--- config.mk ---
export PLATFORM = ihp-sg13g2
export DESIGN_NAME = wb_register_file
export DESIGN_NICKNAME = d
export VERILOG_FILES = /design/src/rtl/wb_register_file.sv
export SDC_FILE = /design/constraint.sdc
export NUM_CORES = 1
export LEC_CHECK = 0
export BUFFER_PORTS_ARGS = -buffer_cell sg13g2_buf_2
export CORE_MARGIN = 25
export CORE_UTILIZATION = 55
export DETAILED_ROUTE_END_ITERATION = 8
export GPL_TIMING_DRIVEN = 1
export PLACE_DENSITY = 0.79
export SYNTH_ARGS = -nofsm -noshare
export SYNTH_HDL_FRONTEND = slang
export SYNTH_SLANG_ARGS = --single-unit
--- constraint.sdc ---
create_clock -name clk -period 1.7 [get_ports clk]
set_input_delay 0.34 -clock clk [delete_from_list [all_inputs] [get_ports clk]]
set_output_delay 0.34 -clock clk [all_outputs]
set_load 0.01 [all_outputs]
--- src/rtl/wb_register_file.sv ---
// Write-back stage and architectural register file of the 16-bit core.
// Selects the MEM/WB result, commits it to an 8-entry register file and
// serves two combinational read ports with same-cycle write-through bypass.
module wb_register_file #(
  parameter int DATA_W    = 16,
  parameter int REG_COUNT = 8,
  parameter int ADDR_W    = 3
) (
  input  logic              clk,
  input  logic              rest,
  input  logic [DATA_W-1:0] Controll_Signal_In,
  input  logic [DATA_W-1:0] Add_Result_In,
  input  logic [DATA_W-1:0] Mem_Result_In,
  input  logic [DATA_W-1:0] Alu_Result_In,
  input  logic [DATA_W-1:0] Rd_In,
  input  logic [ADDR_W-1:0] Read_Addr_1,
  input  logic [ADDR_W-1:0] Read_Addr_2,
  output logic [DATA_W-1:0] Read_Data_1,
  output logic [DATA_W-1:0] Read_Data_2,
  output logic [DATA_W-1:0] Wb_Data_Out,
  output logic [ADDR_W-1:0] Wb_Rd_Out,
  output logic              Wb_Enable_Out,
  output logic [DATA_W-1:0] Write_Count_Out
);

  // Architectural state; zero at power-up so simulation starts defined.
  logic [DATA_W-1:0] regs_q [REG_COUNT] = '{default: '0};
  logic [DATA_W-1:0] cnt_q = '0;
  logic [DATA_W-1:0] cnt_d;

  logic              reg_write_s;
  logic [1:0]        wb_sel_s;
  logic [ADDR_W-1:0] wb_rd_s;
  logic [DATA_W-1:0] wb_data_s;
  logic              wb_en_s;

  // Upper control and destination bits are don't-care by design.
  logic unused_bits_s;
  assign unused_bits_s = ^{Controll_Signal_In[DATA_W-1:3], Rd_In[DATA_W-1:ADDR_W]};

  assign reg_write_s = Controll_Signal_In[0];
  assign wb_sel_s    = Controll_Signal_In[2:1];
  assign wb_rd_s     = Rd_In[ADDR_W-1:0];

  // Resolve one read port: R0 reads zero, a pending write is bypassed,
  // otherwise the stored value is returned.
  function automatic logic [DATA_W-1:0] read_port(
    input logic [ADDR_W-1:0] addr,
    input logic              en,
    input logic [ADDR_W-1:0] wr_addr,
    input logic [DATA_W-1:0] wr_data,
    input logic [DATA_W-1:0] stored
  );
    logic [DATA_W-1:0] val;
    if (addr == {ADDR_W{1'b0}}) begin
      val = {DATA_W{1'b0}};
    end else if (en && (addr == wr_addr)) begin
      val = wr_data;
    end else begin
      val = stored;
    end
    return val;
  endfunction

  // Write-back source select; the reserved encoding yields zero.
  always_comb begin
    wb_data_s = {DATA_W{1'b0}};
    case (wb_sel_s)
      2'b00:   wb_data_s = Alu_Result_In;
      2'b01:   wb_data_s = Mem_Result_In;
      2'b10:   wb_data_s = Add_Result_In;
      2'b11:   wb_data_s = {DATA_W{1'b0}};
      default: wb_data_s = {DATA_W{1'b0}};
    endcase
  end

  // A write commits only outside reset, with a valid source and a non-zero target.
  always_comb begin
    wb_en_s = 1'b0;
    if (!rest && reg_write_s && (wb_sel_s != 2'b11) && (wb_rd_s != {ADDR_W{1'b0}})) begin
      wb_en_s = 1'b1;
    end else begin
      wb_en_s = 1'b0;
    end
  end

  // Retired-write counter next state; wraps silently.
  always_comb begin
    cnt_d = cnt_q;
    if (wb_en_s) begin
      cnt_d = cnt_q + {{(DATA_W-1){1'b0}}, 1'b1};
    end else begin
      cnt_d = cnt_q;
    end
  end

  // Both read ports resolved independently against the same write.
  always_comb begin
    Read_Data_1 = {DATA_W{1'b0}};
    Read_Data_2 = {DATA_W{1'b0}};
    Read_Data_1 = read_port(Read_Addr_1, wb_en_s, wb_rd_s, wb_data_s, regs_q[Read_Addr_1]);
    Read_Data_2 = read_port(Read_Addr_2, wb_en_s, wb_rd_s, wb_data_s, regs_q[Read_Addr_2]);
  end

  assign Wb_Data_Out     = wb_data_s;
  assign Wb_Rd_Out       = wb_rd_s;
  assign Wb_Enable_Out   = wb_en_s;
  assign Write_Count_Out = cnt_q;

  // Register array and counter update; reset clears everything and drops any write.
  always_ff @(posedge clk) begin
    if (rest) begin
      for (int i = 0; i < REG_COUNT; i++) begin
        regs_q[i] <= {DATA_W{1'b0}};
      end
      cnt_q <= {DATA_W{1'b0}};
    end else begin
      if (wb_en_s) begin
        regs_q[wb_rd_s] <= wb_data_s;
      end
      cnt_q <= cnt_d;
    end
  end

endmodule

==> flow_metrics.py, run 1 <==
metrics = {
    "outcome": {
        "outcome": "finished with violations",
        "violations": "fanout limit",
    },
    "routing": {
        "wire_per_inst_um": 28.6,
        "wl_metal4_mm": 1.80,
        "drt_iter0_markers": 332,
        "drt-total-wl_mm": 35.7,
        "vias_per_cell": 6.02,
        "num_vias": 7518,
        "firstDrtPassIters": 4,
        "drcViolationCount": 0,
        "final_antenna_net_count": 0,
        "wl_metal3_mm": 13.3,
        "top_layer": "Metal5",
        "drt-metal2-wl_mm": 20.5,
    },
    "timing": {
        "drv_slew": 0,
        "drv_fanout": 1,
        "final.period_utilization_pct": 97.4,
        "tns_ns": 0,
        "finClkSkew_ns": 0.00542,
        "rsz0062_at_grt": "true",
        "relSlewSlack_pct": 89.2,
        "fin_crit_ns": 1.66,
        "whs_ns": 0.295,
        "setup_violations": 0,
        "max_clock_freq_mhz": 604,
        "final_hold_viol_count": 0,
        "tightestPinTransition_ns": 0.271,
    },
    "synthesis": {
        "synth_area_leader_cell": "dfrbpq_1",
        "syn_inst": 864,
        "synth-seq-cells": 128,
        "yosysSeqAreaShare_pct": 40.3,
        "synth.area.top_cells": "dfrbpq_1 40%, mux2_1 19%, nand3b_1 6.4%",
        "avgSynthCellArea_um2": 18.0,
        "ys.flop_type": "dfrbpq_1",
        "yosysTopAreaCellShare_pct": 40.3,
        "ys_warn_count": 1,
        "ys_types": 36,
        "synth_area_um2": 15600,
    },
    "power_and_ir_drop": {
        "power.density_nw_per_um2": 443,
        "p_leak_nw": 648,
        "ir_drop_mv": 15.8,
    },
    "grt": {
        "grt_pass1_wl_mm": 54.3,
        "grt_max_degree": 17,
        "first_global_vias": 7789,
        "track_usage_pct": 9.88,
        "overflow": 0,
        "antenna_found_initial": 0,
    },
    "layout": {
        "synthToLayoutAreaGrowth_pct": 27.9,
        "layout_common_cells": "163 x mux2_1, 148 x buf_2, 128 x dfrbpq_1, 128 x tiehi, 116 x buf_1",
        "antenna_cells": 0,
        "final_cell_area_um2": 19900,
        "fin_nets": 1338,
        "drive_gt1_share_pct": 21.2,
        "mostFrequentLayoutCell": "mux2_1",
    },
    "min_path": {
        "hp-start": "rest",
        "hold_class": "in2reg",
        "hold_end": "Write_Count_Out[8]",
        "min_path_cells": 3,
    },
    "cts": {
        "clk_latency_ns": 0.37,
        "h-tree-depth": 5,
        "cts_tree": "built",
        "clock_path_buffers": 3,
        "cts_made_buffers": 49,
        "clk_pin_slew_ns": 0.02,
        "cts_hold_buf": 0,
        "clockRootBuffer": "buf_8",
        "clkSinkCount": 128,
    },
    "worst_setup_path": {
        "cp-start-kind": "input pin",
        "r2r_start": "Write_Count_Out[3]",
        "end_kind": "primary output",
        "r2r_slack_ns": 0.34,
        "critical_path_arrival_ns": 1.32,
        "critical_path_class": "in2out",
        "worstPathRequired_ns": 1.36,
        "cp_max_fo": 7,
        "r2r_cells": 4,
        "r2r-end": "Write_Count_Out[14]",
    },
    "job": {
        "maxCapViolCount": 0,
    },
    "placed_design": {
        "place_congestion": 0.562,
        "dpl_cell_area_um2": 18200,
        "io_buffers": 129,
        "hpwl_mm": 28.2,
    },
    "floorplanning": {
        "die_h_um": 218,
        "n_tap_cell": 0,
        "fp.dieW_um": 218,
        "rows": 44,
        "core_um2": 27900,
        "start_util_pct": 55.8,
        "ioPinCount": 156,
        "die_area_um2": 47600,
    },
}
-- where the power goes --
part	internal, W	switching, W
Clock	0.00278	0.00112
Sequential	0.00413	0.0000220
Combinational	0.000371	0.000373
-- cell usage after synthesis (all sizes together), types with 4 or more instances --
library cell  number
nand3b            78
o21ai             72
xnor2              5
nor4               7
or3                5
nand2b            17
a21oi             69
nand4             11
dfrbpq           128
xor2               4
nand3             20
inv               21
mux2             163
and2              20
mux4              18
nor2b             61
nor2              10
a22oi             16
nand2             37
buf               92
-- per-stage QoR --
stage	power (W)	instances	utilization, %	setup slack [ns]
global route	0.00905	1248	71.4	-0.0208
detailed placement	0.00490	1190	65.2	-0.0968
CTS	0.00881	1239	70.8	0.00665
floorplan	0.00464	991	-	0.198
global placement	0.00488	1190	65.2	0.00523
finish	0.00881	1248	71.4	0.0438
-- critical path, cell delays in order --
cell and delay, ns:
buf_4 0.11, buf_2 0.11, nor2b_2 0.15, buf_8 0.11, buf_1 0.12, nand3b_1 0.10
nand3_1 0.06, mux2_1 0.11, buf_2 0.09
-- kinds of logic (layout without fill, tap and decap cells) --
family          after synthesis  in the layout  synth area share (%)
mux                         181            181                  23.4
simple gates                275            275                  17.9
flops                       128            128                  40.3
other cells                   1            128                0.0466
buf+inv                     113            370                  7.60
compound gates              157            157                  9.90
xor+xnor                      9              9                 0.840
-- final cells by class --
type,count,area [um2]
Fill cell,1271,7970
Inverter,21,127
Sequential cell,128,6270
Tie cell,128,929
Clock buffer,49,1500
Multi-Input combinational cell,622,8120
Timing Repair Buffer,300,2950
-- flip-flops by register name, indices dropped and copies added (netlist names) --
signal,cells
regs_q,112
Write_Count_Out,16
-- worst max-delay path by stage --
| stage | slack [ns] | endpoint | cells after the start | startpoint |
|---|---|---|---|---|
| floorplan | 0.20 | Read_Data_2[10] | 8 | Rd_In[0] |
| global placement | 0.005 | Read_Data_2[12] | 9 | Read_Addr_2[0] |
| detailed placement | -0.1 | Read_Data_1[9] | 9 | Rd_In[0] |
| CTS | 0.007 | Read_Data_2[8] | 8 | Rd_In[2] |
| global route | -0.02 | Read_Data_2[9] | 10 | Controll_Signal_In[2] |
| finish | 0.04 | Read_Data_2[11] | 9 | Read_Addr_2[0] |
-- repair_timing --
action | in CTS | in global routing
gates resized for setup | 13 | 17
pin swaps | 1 | 2
endpoints found under the setup margin | 13 | 31
setup buffers | 0 | 9
endpoints found under the hold margin | 0 | 0
-- per-layer routing --
layer	vias up	track usage, %
Metal5	-	0
Metal4	4	0.395
Metal3	268	13.5
Metal2	3399	27.3
Metal1	3847	-
No activity file was read; power rests on OpenSTA's default activity.
==> run 2, diff against run 1 <==
--- a/config.mk
+++ b/config.mk
@@ -11,6 +11,7 @@
 export DETAILED_ROUTE_END_ITERATION = 8
 export GPL_TIMING_DRIVEN = 1
 export PLACE_DENSITY = 0.79
+export SETUP_SLACK_MARGIN = 0.3
 export SYNTH_ARGS = -nofsm -noshare
 export SYNTH_HDL_FRONTEND = slang
 export SYNTH_SLANG_ARGS = --single-unit
==> run 2 against run 1 <==
  * The flow still finishes with violations (fanout limit)
  * Flip-flop and latch count stayed put
  * Setup slack better by 0.021 ns
  * Die area stayed put
  * Fmax is 1.3% higher
  * Sequential power hardly changed
  * Via count is 5.9% higher
  * Clock-buffer cell count stayed put
  * Final area is 9.5% higher
  * Highest routed layer unchanged
==> flow_metrics.py, run 2 (synthesized netlist as in run 1, its figures left out) <==
metrics = {
    "outcome": {
        "outcome": "finished with violations",
        "violations": "fanout limit",
    },
    "worst_setup_path": {
        "cp_cell_sequence": "buf_16, or3_1, buf_1, buf_1, buf_1, buf_2, buf_1, buf_1, buf_1, buf_2, buf_2, buf_1, buf_2, nand4_1, buf_2, nor4_2, mux2_1",
        "worstPathRequired_ns": 1.95,
        "cp.buffers_inverters": 13,
        "cp-start-kind": "input pin",
        "cp_top_family": "buffers and inverters",
        "r2r_cells": 4,
        "cp_max_fo": 5,
        "end_kind": "flip-flop",
        "crit_top_cell": "buf_1",
        "slowest_delay_ns": 0.19,
        "critical_path_arrival_ns": 1.88,
        "crit_slowest_cell": "mux2_1",
        "critical_path_class": "in2reg",
        "cp.depth": 17,
    },
    "placed_design": {
        "place_congestion": 0.532,
        "io_buffers": 129,
        "hpwl_mm": 28.3,
        "dp_cells": 1196,
        "dpl_cell_area_um2": 18200,
    },
    "power_and_ir_drop": {
        "power.density_nw_per_um2": 416,
        "share_comb_of_total_power_pct": 11.0,
        "power_frac_clock_pct": 43.2,
        "p_int_w": 0.00747,
        "ir_drop_mv": 16.6,
        "switching_share_pct": 17.6,
        "p_seq_share_pct": 45.8,
        "p_sw_w": 0.00159,
        "p_leak_nw": 592,
    },
    "floorplanning": {
        "die_h_um": 218,
        "ioPinCount": 156,
        "core_um2": 27900,
        "n_tap_cell": 0,
        "start_util_pct": 55.8,
        "die_area_um2": 47600,
        "rows": 44,
        "fp.dieW_um": 218,
    },
    "routing": {
        "drt_iter0_markers": 492,
        "drt-metal2-wl_mm": 22.7,
        "drt-total-wl_mm": 39.2,
        "num_vias": 7962,
        "wire_per_inst_um": 30.1,
        "vias_per_cell": 6.11,
        "wl_metal4_mm": 2.88,
        "firstDrtPassIters": 4,
        "drcViolationCount": 0,
        "final_antenna_net_count": 0,
        "wl_metal3_mm": 13.6,
    },
    "layout": {
        "antenna_cells": 0,
        "largest_reg_flops": 112,
        "final_cell_area_um2": 21800,
        "layout_common_cells": "162 x mux2_1, 140 x buf_2, 129 x buf_1, 128 x tiehi, 125 x dfrbpq_1",
        "largest_register": "regs_q",
        "drive_gt1_share_pct": 28.1,
        "mostFrequentLayoutCell": "mux2_1",
        "nFillCells": 1069,
        "fin_nets": 1393,
        "synthToLayoutAreaGrowth_pct": 40.1,
        "multi_input_area_um2": 8390,
        "seq_area_um2": 6280,
        "final_cells": 1303,
    },
    "cts": {
        "clock_path_buffers": 3,
        "cts_tree": "built",
        "h-tree-depth": 5,
        "clk_latency_ns": 0.37,
        "clkSinkCount": 128,
        "cts_made_buffers": 49,
        "clk_pin_slew_ns": 0.02,
        "cts_hold_buf": 0,
        "clockRootBuffer": "buf_8",
    },
    "timing": {
        "fin_crit_ns": 1.64,
        "relSlewSlack_pct": 81.8,
        "tightestPinTransition_ns": 0.455,
        "setup_violations": 0,
        "drv_slew": 0,
        "final.period_utilization_pct": 96.2,
        "max_clock_freq_mhz": 611,
        "finClkSkew_ns": 0.00230,
        "drv_fanout": 1,
        "rsz0062_at_grt": "true",
        "final_hold_viol_count": 0,
    },
    "grt": {
        "track_usage_pct": 10.4,
        "grt_pass1_wl_mm": 57.0,
        "overflow": 0,
        "antenna_found_initial": 0,
        "first_global_vias": 7851,
        "grt_max_degree": 17,
    },
    "min_path": {
        "hold_class": "in2reg",
        "min_path_cells": 3,
    },
    "job": {
        "maxCapViolCount": 0,
    },
}
run 2: cell types whose count changed in the layout (fill, tap and decap cells not counted), sizes merged:
cell	before	now
buf	349	404
run 2: per-layer routing:
| layer | global-route usage [%] | share of wire (%) | vias up |
|---|---|---|---|
| Metal1 | - | - | 3959 |
| Metal2 | 29.4 | 58 | 3622 |
| Metal3 | 13.4 | 35 | 378 |
| Metal4 | 0.800 | 7.3 | 3 |
| Metal5 | 0 | 0.038 | - |
run 2: through the flow:
stage,setup TNS (ns),utilization [%],worst slack [ns],hold WS [ns],total power [W]
after global routing,0,78.2,0.0173,0.242,0.00931
after detailed placement,-0.0319,65.4,-0.0161,0.301,0.00490
after floorplan,0,-,0.210,0.281,0.00465
after global placement,0,65.4,0.00202,0.296,0.00489
final,0,78.2,0.0644,0.257,0.00907
after CTS,0,75.9,0.0995,0.215,0.00899
run 2: what timing repair did:
item | CTS | global route
setup buffers | 36 | 22
gates cloned | 0 | 0
resized for setup | 129 | 69
pin swaps | 22 | 20
setup endpoints to repair | 49 | 68
hold endpoints to repair | 0 | 0
run 2: layout make-up:
type | count | area share [%]
Inverter | 21 | 0.674
Clock buffer | 49 | 6.90
Timing Repair Buffer | 355 | 20.9
Sequential cell | 128 | 28.8
Multi-Input combinational cell | 622 | 38.5
Tie cell | 128 | 4.26
run 2: path summary, 6_finish.rpt:
path,startpoint,end,slack [ns]
worst min register to register,regs_q[5][11],regs_q[5][11],0.31
worst min-delay path,rest,Write_Count_Out[8],0.26
worst max register to register,Write_Count_Out[3],Write_Count_Out[13],0.23
worst max-delay path,Rd_In[1],Write_Count_Out[14],0.06
run 2: worst min-delay path, stage by stage:
cell and delay (ns):
buf_2 0.08, buf_1 0.13, a21oi_2 0.04
run 2: power groups by stage:
| stage | Clock (W) | Combinational (W) | Sequential (W) |
|---|---|---|---|
| floorplan | 0 | 0.000476 | 0.00418 |
| global placement | 0 | 0.000703 | 0.00418 |
| detailed placement | 0 | 0.000717 | 0.00419 |
| CTS | 0.00393 | 0.000905 | 0.00415 |
| global route | 0.00410 | 0.00105 | 0.00416 |
| finish | 0.00392 | 0.000994 | 0.00416 |
==> run 3, diff against run 2 <==
--- a/config.mk
+++ b/config.mk
@@ -10,7 +10,7 @@
 export CORE_UTILIZATION = 55
 export DETAILED_ROUTE_END_ITERATION = 8
 export GPL_TIMING_DRIVEN = 1
-export PLACE_DENSITY = 0.79
+export PLACE_DENSITY = 0.84
 export SETUP_SLACK_MARGIN = 0.3
 export SYNTH_ARGS = -nofsm -noshare
 export SYNTH_HDL_FRONTEND = slang
==> run 3 against run 2 <==
  * The run ends with fanout limit, setup timing unresolved
  * Flip-flop and latch count unchanged
  * Sequential share of layout area down 0.22 points
  * Sequential power about the same
  * Die area unchanged
  * Hold slack better by 0.057 ns
  * Utilization up 1.0 points
  * First-iteration DRC count up 43%
  * Non-clock buffer count up 9
  * Combinational power up 6%
  * Clock power about the same
  * Setup slack worse by 0.11 ns
  * Via count up 7.2%
  * Critical path type unchanged
  * Critical endpoint is now Write_Count_Out[7]
  * Largest power group unchanged
  * Highest routed layer unchanged
==> flow_metrics.py, run 3 (synthesized netlist as in run 1, its figures left out) <==
metrics = {
    "outcome": {
        "outcome": "finished with violations",
        "violations": "fanout limit, setup timing",
    },
    "worst_setup_path": {
        "cp_cell_sequence": "buf_8, or3_1, buf_1, buf_2, buf_1, buf_2, buf_1, buf_1, buf_1, buf_1, buf_1, buf_1, buf_1, buf_2, nand4_1, buf_2, o21ai_1, a21oi_1",
        "crit_top_cell": "buf_1",
        "worstPathRequired_ns": 1.94,
        "cp_top_family": "buffers and inverters",
        "end_kind": "flip-flop",
        "cp-start-kind": "input pin",
        "cp.buffers_inverters": 14,
        "crit_slowest_cell": "nand4_1",
        "slowest_delay_ns": 0.19,
        "critical_path_class": "in2reg",
        "critical_path_arrival_ns": 1.98,
        "cp_max_fo": 4,
    },
    "timing": {
        "tightestPinTransition_ns": 0.411,
        "drv_slew": 0,
        "fin_crit_ns": 1.74,
        "setup_ws_ns": -0.0409,
        "final.period_utilization_pct": 102,
        "max_clock_freq_mhz": 574,
        "whs_ns": 0.314,
        "finClkSkew_ns": 0.00616,
        "drv_fanout": 1,
        "rsz0062_at_grt": "true",
        "setup_violations": 12,
        "relSlewSlack_pct": 83.6,
        "tns_ns": -0.204,
        "final_hold_viol_count": 0,
    },
    "power_and_ir_drop": {
        "power.density_nw_per_um2": 415,
        "report.power.total_w": 0.00915,
        "p_leak_nw": 605,
        "ir_drop_mv": 33.9,
    },
    "grt": {
        "overflow": 0,
        "grt_max_degree": 17,
        "antenna_found_initial": 0,
        "grt_pass1_wl_mm": 59.3,
        "track_usage_pct": 10.9,
        "first_global_vias": 8005,
    },
    "layout": {
        "synthToLayoutAreaGrowth_pct": 41.9,
        "mostFrequentLayoutCell": "mux2_1",
        "nFillCells": 944,
        "fin_nets": 1402,
        "largest_register": "regs_q",
        "drive_gt1_share_pct": 29.7,
        "final_cell_area_um2": 22100,
        "antenna_cells": 0,
        "layout_common_cells": "162 x mux2_1, 137 x buf_2, 131 x buf_1, 128 x tiehi, 107 x dfrbpq_1",
        "largest_reg_flops": 112,
    },
    "routing": {
        "final_antenna_net_count": 0,
        "drt_iter0_markers": 702,
        "firstDrtPassIters": 4,
        "drt-total-wl_mm": 43.4,
        "vias_per_cell": 6.51,
        "wire_per_inst_um": 33.1,
        "drcViolationCount": 0,
        "num_vias": 8539,
    },
    "cts": {
        "cts_hold_buf": 0,
        "clock_path_buffers": 3,
        "clk_latency_ns": 0.37,
        "cts_tree": "built",
        "clkSinkCount": 128,
        "cts_made_buffers": 49,
        "clk_pin_slew_ns": 0.03,
        "clockRootBuffer": "buf_8",
        "h-tree-depth": 5,
    },
    "placed_design": {
        "place_congestion": 0.542,
        "io_buffers": 129,
        "hpwl_mm": 28.6,
        "dpl_cell_area_um2": 18200,
    },
    "floorplanning": {
        "die_area_um2": 47600,
        "fp.dieW_um": 218,
        "ioPinCount": 156,
        "die_h_um": 218,
        "rows": 44,
        "core_um2": 27900,
        "n_tap_cell": 0,
        "start_util_pct": 55.8,
    },
    "job": {
        "maxCapViolCount": 0,
    },
    "min_path": {
        "hold_class": "reg2reg",
    },
}
run 3: cell count changes in the layout (fill, tap and decap cells not counted), sizes merged:
cell  change
buf       +9
run 3: worst min-delay path, delay by kind of cell (launching register included):
family | cells | cell delay (ns)
flip-flops | 1 | 0.19
AO/OA/AOI/OAI | 1 | 0.04
AND/OR/NAND/NOR | 1 | 0.05
run 3: area by class of cell:
| type | instances | area [um2] | area share, % |
|---|---|---|---|
| inverters | 21 | 143 | 0.649 |
| tie cells | 128 | 929 | 4.21 |
| multi-input cells | 622 | 8370 | 37.9 |
| clock buffers | 49 | 1500 | 6.81 |
| repair buffers | 364 | 4820 | 21.8 |
| flip-flops and latches | 128 | 6310 | 28.6 |
run 3: layer usage:
metal   vias to the layer above  routed length, um  global-route usage [%]
Metal1                     3978                  -                       -
Metal4                       15               4250                   0.772
Metal2                     3958              24300                    30.8
Metal5                        -                132                       0
Metal3                      588              14700                    14.0
run 3: report_power, final:
group | switching, W | total (W) | internal [W]
registers | 0.0000236 | 0.00416 | 0.00414
clock network | 0.00115 | 0.00394 | 0.00278
logic | 0.000464 | 0.00105 | 0.000590
run 3: final timing paths:
kind	startpoint	slack, ns	end	cells after the start
worst max-delay path	Rd_In[0]	-0.04	Write_Count_Out[7]	18
worst min-delay path	regs_q[5][1]	0.31	regs_q[5][1]	2
worst max register to register	Write_Count_Out[3]	0.27	Write_Count_Out[13]	4
worst min register to register	regs_q[5][1]	0.31	regs_q[5][1]	2
run 3: repair_timing:
action                     CTS  global route
resized for setup          140            97
pin swaps                   23            31
hold endpoints to repair     0             0
setup endpoints to repair   49            64
setup buffers               44            27
run 3: per-stage QoR:
step,cells,util [%],setup slack (ns)
floorplan,991,-,0.210
global placement,1192,65.4,0.0159
detailed placement,1192,65.4,-0.0000807
CTS,1285,76.2,0.0942
global route,1312,79.2,-0.0930
finish,1312,79.2,-0.0409
